$ cat config.mk
export PLATFORM = ihp-sg13g2
export DESIGN_NAME = tqvp_sprite_engine
export DESIGN_NICKNAME = d
export VERILOG_FILES = /design/src/rtl/tqvp_sprite_engine.sv
export SDC_FILE = /design/constraint.sdc
export NUM_CORES = 2
export LEC_CHECK = 0
export BUFFER_PORTS_ARGS = -buffer_cell sg13g2_buf_2
export CAP_MARGIN = 20
export CORE_UTILIZATION = 40
export DETAILED_ROUTE_END_ITERATION = 7
export GPL_TIMING_DRIVEN = 0
export SLEW_MARGIN = 0
export SYNTH_ARGS = -nofsm -noshare
export SYNTH_HDL_FRONTEND = slang
export SYNTH_SLANG_ARGS = --single-unit
$ cat constraint.sdc
create_clock -name clk -period 6.3 [get_ports clk]
set_input_delay 0.945 -clock clk [delete_from_list [all_inputs] [get_ports clk]]
set_output_delay 0.945 -clock clk [all_outputs]
set_load 0.005 [all_outputs]
$ cat src/rtl/tqvp_sprite_engine.sv
// TinyQV sprite engine: 8x8 1bpp scaled sprites, committed object table,
// shared bitmap pool. Collision logic under `define SPRITE_COLLISION_EN.
module tqvp_sprite_engine #(
  parameter int NUM_SPRITES = 4,
  parameter int NUM_BITMAPS = 2,
  parameter int SCALE = 4
) (
  input  logic        clk,
  input  logic        rst_n,
  input  logic [5:0]  address,
  input  logic [31:0] data_in,
  input  logic [1:0]  data_write_n,
  input  logic [1:0]  data_read_n,
  output logic [31:0] data_out,
  output logic        data_ready,
  output logic        user_interrupt,
  input  logic [9:0]  pix_x,
  input  logic [9:0]  pix_y,
  input  logic        visible,
  input  logic        hsync,
  input  logic        vsync,
  output logic [5:0]  rgb,
  output logic        hsync_q,
  output logic        vsync_q
);

  localparam int SH = (SCALE >= 8) ? 3 : (SCALE >= 4) ? 2 : (SCALE >= 2) ? 1 : 0;
  localparam logic [10:0] SPAN = 11'(8 * SCALE);
  localparam logic [2:0] NBMP = 3'(NUM_BITMAPS);

  logic [31:0] stg [8];
  logic [31:0] act [8];
  logic [7:0]  bmp [32];
  logic        commit, disp_en;
  logic [5:0]  bg;
  logic [1:0]  irq_st, irq_en;
  logic [7:0]  coll;
  logic [7:0]  fcnt;
  logic        vsync_d;
  logic        vs_edge;
  logic        coll_evt;

  logic [3:0]  lane;
  logic [63:0] we;
  logic [7:0]  wd [64];
  logic [6:0]  wa, ra;
  logic [7:0]  rb [64];

  logic [7:0]  hit;
  logic [5:0]  col [8];
  logic [5:0]  pix_col;

  assign data_ready = 1'b1;
  assign vs_edge = vsync & ~vsync_d;
  assign user_interrupt = |(irq_st & irq_en);

  always_comb begin
    case (data_write_n)
      2'b00:   lane = 4'b0001;
      2'b01:   lane = 4'b0011;
      2'b10:   lane = 4'b1111;
      default: lane = 4'b0000;
    endcase
  end

  // Fan the bus lanes out to per-byte-address strobes.
  always_comb begin
    we = '0;
    wa = '0;
    for (int a = 0; a < 64; a++) wd[a] = '0;
    for (int k = 0; k < 4; k++) begin
      wa = {1'b0, address} + 7'(k);
      if (lane[k] && !wa[6]) begin
        we[wa[5:0]] = 1'b1;
        wd[wa[5:0]] = data_in[8*k +: 8];
      end
    end
  end

  always_comb begin
    ra = '0;
    for (int a = 0; a < 64; a++) rb[a] = '0;
    for (int n = 0; n < NUM_SPRITES; n++)
      for (int k = 0; k < 4; k++) rb[4*n+k] = stg[n][8*k +: 8];
    for (int i = 0; i < NUM_BITMAPS * 8; i++) rb[32+i] = bmp[i];
    rb[56] = {6'b0, disp_en, commit};
    rb[57] = {2'b0, bg};
    rb[58] = {6'b0, irq_st};
    rb[59] = {6'b0, irq_en};
    rb[60] = coll;
    rb[61] = fcnt;
    data_out = '0;
    for (int k = 0; k < 4; k++) begin
      ra = {1'b0, address} + 7'(k);
      if (data_read_n != 2'b11 && !ra[6])
        data_out[8*k +: 8] = rb[ra[5:0]];
    end
  end

  for (genvar n = 0; n < 8; n++) begin : g_spr
    if (n < NUM_SPRITES) begin : g_on
      logic [10:0] dx, dy;
      logic [2:0]  bsel, ry;
      logic [7:0]  rowb;
      assign dx = {1'b0, pix_x} - {1'b0, act[n][7:0], 2'b00};
      assign dy = {1'b0, pix_y} - {1'b0, act[n][15:8], 2'b00};
      // Bit 7 is leftmost, so unflipped column c selects bit ~c.
      assign bsel = dx[SH +: 3] ^ {3{~act[n][31]}};
      assign ry = dy[SH +: 3];
      assign rowb = ({1'b0, act[n][25:24]} < NBMP) ?
                    bmp[{act[n][25:24], ry}] : 8'h00;
      assign hit[n] = act[n][23] & (dx < SPAN) & (dy < SPAN) & rowb[bsel];
      assign col[n] = act[n][21:16];
    end else begin : g_off
      assign hit[n] = 1'b0;
      assign col[n] = '0;
    end
  end

  always_comb begin
    pix_col = bg;
    for (int n = 7; n >= 0; n--)
      if (hit[n]) pix_col = col[n];
  end

`ifdef SPRITE_COLLISION_EN
  logic multi;
  assign multi = |(hit & (hit - 8'd1));
  assign coll_evt = visible & disp_en & multi;

  always_ff @(posedge clk or negedge rst_n) begin
    if (!rst_n) begin
      coll <= '0;
    end else begin
      coll <= (coll & ~(we[60] ? wd[60] : 8'h00)) | (coll_evt ? hit : 8'h00);
    end
  end
`else
  assign coll_evt = 1'b0;
  assign coll = '0;
`endif

  always_ff @(posedge clk or negedge rst_n) begin
    if (!rst_n) begin
      for (int i = 0; i < 8; i++) begin
        stg[i] <= '0;
        act[i] <= '0;
      end
      for (int i = 0; i < 32; i++) bmp[i] <= '0;
      commit  <= 1'b0;
      disp_en <= 1'b0;
      bg      <= '0;
      irq_st  <= '0;
      irq_en  <= '0;
      fcnt    <= '0;
      // Primed high so a vsync held through reset is not seen as an edge.
      vsync_d <= 1'b1;
      rgb     <= '0;
      hsync_q <= 1'b0;
      vsync_q <= 1'b0;
    end else begin
      for (int n = 0; n < NUM_SPRITES; n++) begin
        if (we[4*n])   stg[n][7:0]   <= wd[4*n];
        if (we[4*n+1]) stg[n][15:8]  <= wd[4*n+1];
        if (we[4*n+2]) stg[n][23:16] <= wd[4*n+2] & 8'hBF;
        if (we[4*n+3]) stg[n][31:24] <= wd[4*n+3] & 8'h83;
      end
      for (int i = 0; i < NUM_BITMAPS * 8; i++)
        if (we[32+i]) bmp[i] <= wd[32+i];
      if (vs_edge && commit) begin
        for (int i = 0; i < 8; i++) act[i] <= stg[i];
        commit <= 1'b0;
      end
      if (we[56]) begin
        disp_en <= wd[56][1];
        if (wd[56][0]) commit <= 1'b1;
      end
      if (we[57]) bg <= wd[57][5:0];
      if (we[59]) irq_en <= wd[59][1:0];
      irq_st  <= (irq_st & ~(we[58] ? wd[58][1:0] : 2'b00)) |
                 {coll_evt, vs_edge};
      fcnt    <= fcnt + {7'b0, vs_edge};
      vsync_d <= vsync;
      rgb     <= (visible && disp_en) ? pix_col : 6'h00;
      hsync_q <= hsync;
      vsync_q <= vsync;
    end
  end

endmodule

==> flow_metrics.py <==
metrics = {
    "global_route": {
        "grt.metal4_usage_pct": 9.808,
        "busiest_layer": "Metal2",
        "grt_use_total_pct": 21.02,
        "use_metal3_pct": 32.78,
        "metal2_usage_pct": 36.32,
        "grt_max_degree": 9,
        "grt_pass1_vias": 43993,
        "antenna_found_initial": 0,
        "grt_pass1_wl_um": 444300,
        "grt_overflow": 0,
    },
    "worst_setup_path": {
        "cp.required_ns": 5.35,
        "crit_path_end_kind": "primary output",
        "cp_data_arrival_time_ns": 5.20,
        "timing.rr.end": "rgb[5]",
        "reg2reg_slack_ns": 2.85,
        "criticalPathCategory": "primary input to primary output",
        "critPathMaxFanout": 8,
        "r2r_cells": 18,
        "timing.rr.start": "act[170]",
        "cp-start-kind": "primary input",
    },
    "sta": {
        "hold_viol": 0,
        "fin_tns_setup_ns": 0,
        "period_share_pct": 97.50,
        "slew-limit-headroom_pct": 67.10,
        "fin_crit_ns": 6.142,
        "rsz0062_at_grt": "false",
        "slew_violations": 0,
        "skew_ns": 0.01890,
        "hold_ws_ns": 0.2897,
        "fmaxAchievable_ghz": 0.1628,
        "tightest_slew_ns": 0.8249,
        "setup_viol": 0,
        "drv_fanout": 0,
    },
    "yosys": {
        "synth_nets": 4828,
        "syn_area_per_cell_um2": 14.44,
        "yosysSeqAreaShare_pct": 26.02,
        "ys_seq_elements": 365,
        "synth_cells": 4761,
        "yosys.area.top_type": "dfrbpq_1",
        "synthesis.area_um2": 68750,
        "ys_types": 40,
        "yosys_warnings": 1,
        "synth_top_area_share_pct": 26.02,
        "synthTopCellsByArea": "dfrbpq_1 (26%), mux2_1 (12%), mux4_1 (12%)",
    },
    "detailed_routing": {
        "avgViaCountPerCell": 9.098,
        "routed_wl_um": 343400,
        "drc": 0,
        "drtIter0Drc": 8715,
        "drt-pass1-iter-count": 8,
        "wl_per_cell_um": 63.54,
        "drtAntennaViolNets": 0,
        "vias": 49164,
    },
    "clock_network": {
        "clock_latency_ns": 0.31,
        "cts_tree": "built",
        "cts_buffer_depth": 3,
        "h-tree-depth": 3,
        "cts_root_buffer": "buf_16",
        "post-cts-setup-buffers": 0,
        "cts-resized-gates": 0,
        "hold_buffers": 0,
        "cts.sinks": 365,
        "clk_pin_slew_ns": 0.03,
        "numCtsBuffers": 55,
    },
    "final_layout": {
        "drive_above_1_share_pct": 7.664,
        "syn2layout_area_growth_pct": 10.08,
        "fin_area_um2": 75680,
        "nets": 5467,
        "postLayoutCoreUtil_pct": 44.34,
    },
    "die": {
        "dieWidth_um": 449.6,
        "taps": 0,
        "die_height_um": 449.6,
        "num_io_pins": 109,
        "start_util_pct": 40.28,
        "coreArea_um2": 170700,
        "die_area_um2": 202100,
        "num_rows": 109,
    },
    "worst_hold_path": {
        "whs_path_depth": 2,
        "holdCritStartpoint": "act[180]",
        "hp-class": "flip-flop to flip-flop",
        "min_to": "act[180]",
    },
    "place": {
        "gp_congestion": 0.7365,
        "dp_hpwl_um": 274800,
        "placed_area_um2": 73070,
        "port_buffers": 53,
    },
    "power": {
        "total_power_w": 0.008203,
        "p_leak_nw": 6311,
        "powerDensity_nw_per_um2": 108.4,
        "peakVddDrop_uv": 3271,
    },
    "job": {
        "drv_cap": 0,
    },
    "status": {
        "status": "complete, no violations",
    },
}
[cell families after synthesis]
| group | after synthesis | share of synthesized area, % |
|---|---|---|
| xor gates and xnor gates | 95 | 2.006 |
| DFF | 365 | 26.02 |
| and+or+nand+nor | 1165 | 14.43 |
| other | 1 | 0.01056 |
| muxes | 655 | 23.33 |
| AOI/OAI and AO/OA | 1429 | 21.38 |
| buffers and inverters | 1051 | 12.82 |
[critical path, cell delays in order]
cell and delay (ns):
buf_2 0.12, buf_2 0.12, buf_1 0.17, buf_2 0.16, buf_1 0.26, buf_2 0.23, buf_1 0.33, buf_2 0.21
buf_2 0.15, buf_1 0.36, buf_2 0.20, buf_1 0.41, buf_2 0.29, buf_1 0.31, a21oi_1 0.21, o21ai_1 0.23
a21oi_1 0.07, nor2_1 0.24, buf_2 0.15
[final cells by class]
cell class,instances,area (um2)
Fill cell,10442,95000
Multi-Input combinational cell,3344,42050
Sequential cell,365,17880
Buffer,926,8129
Timing Repair Buffer,582,4320
Clock buffer,57,2586
Inverter,125,682.2
Clock inverter,2,12.70
Antenna cell,2,10.89
Tie cell,1,7.258
[placed cells by master (no fill, tap or decap), types with 2 or more instances in the layout]
cell type,Yosys,routed
buf_1,640,1169
a22oi_1,528,528
o21ai_1,499,499
mux2_1,447,447
dfrbpq_1,365,365
nand2_1,284,284
nor2_1,282,282
buf_2,204,257
a21oi_1,239,239
mux4_1,208,208
inv_1,124,125
and2_1,121,121
nand3_1,114,114
a221oi_1,109,109
nor3_1,96,96
nand2b_1,78,78
xnor2_1,67,67
buf_16,7,64
a21o_1,52,52
buf_4,50,50
nor2b_1,41,41
nand4_1,39,39
nor4_1,31,31
xor2_1,28,28
buf_8,25,25
or2_1,20,20
nand3b_1,13,13
and3_1,12,12
or4_1,8,8
or3_1,6,6
and4_1,6,6
nor2b_2,4,4
nand2_2,4,4
antennanp,0,2
inv_2,1,2
nor4_2,2,2
a21oi_2,2,2
nor2_2,2,2
[Yosys cell counts, drive strengths merged]
cell and count:
nor4 33, and2 122, or2 20, nand3b 13, inv 125, xnor2 67
nor3 96, nand2 288, mux4 208, a21oi 241, tiehi 1, nand3 114
o21ai 499, mux2 447, and4 6, nor2b 45, nand2b 78, dfrbpq 365
a21o 52, a221oi 109, nand4 39, nor2 284, buf 926, and3 12
or4 9, xor2 28, or3 6, a22oi 528
[metal layers]
metal	up-vias	routed length, um
Metal1	18898	-
Metal2	21488	99290
Metal3	6341	136800
Metal4	2437	70410
Metal5	-	36860
[report_power, final]
| group | internal, W | switching (W) |
|---|---|---|
| sequential | 0.00342 | 0.0000393 |
| combinational | 0.000956 | 0.00168 |
| clock | 0.00132 | 0.000789 |
| total | 0.00569 | 0.00251 |
[sequential cells by signal, indices dropped and copies added (netlist names), 2 cells and up]
name and cells:
bg 6, irq_st 2, rb 104, act 104, rgb 6, irq_en 2, bmp 128, fcnt 8
[metrics by stage]
stage | worst slack [ns] | cells
after floorplan | 2.949 | 4761
after global placement | 0.4290 | 4814
after detailed placement | 0.5228 | 5343
after CTS | 0.5197 | 5402
after global routing | 0.2924 | 5402
final | 0.1577 | 5404
[how the worst max path moves through the flow]
stage	end	start	slack (ns)
after detailed placement	data_out[13]	address[0]	0.52
after global routing	data_out[13]	address[0]	0.29
after CTS	data_out[13]	address[0]	0.52
final	data_out[13]	address[0]	0.16
after floorplan	data_out[8]	address[2]	2.95
after global placement	act[137]	rst_n	0.43
(Power assumes the default switching activity.)
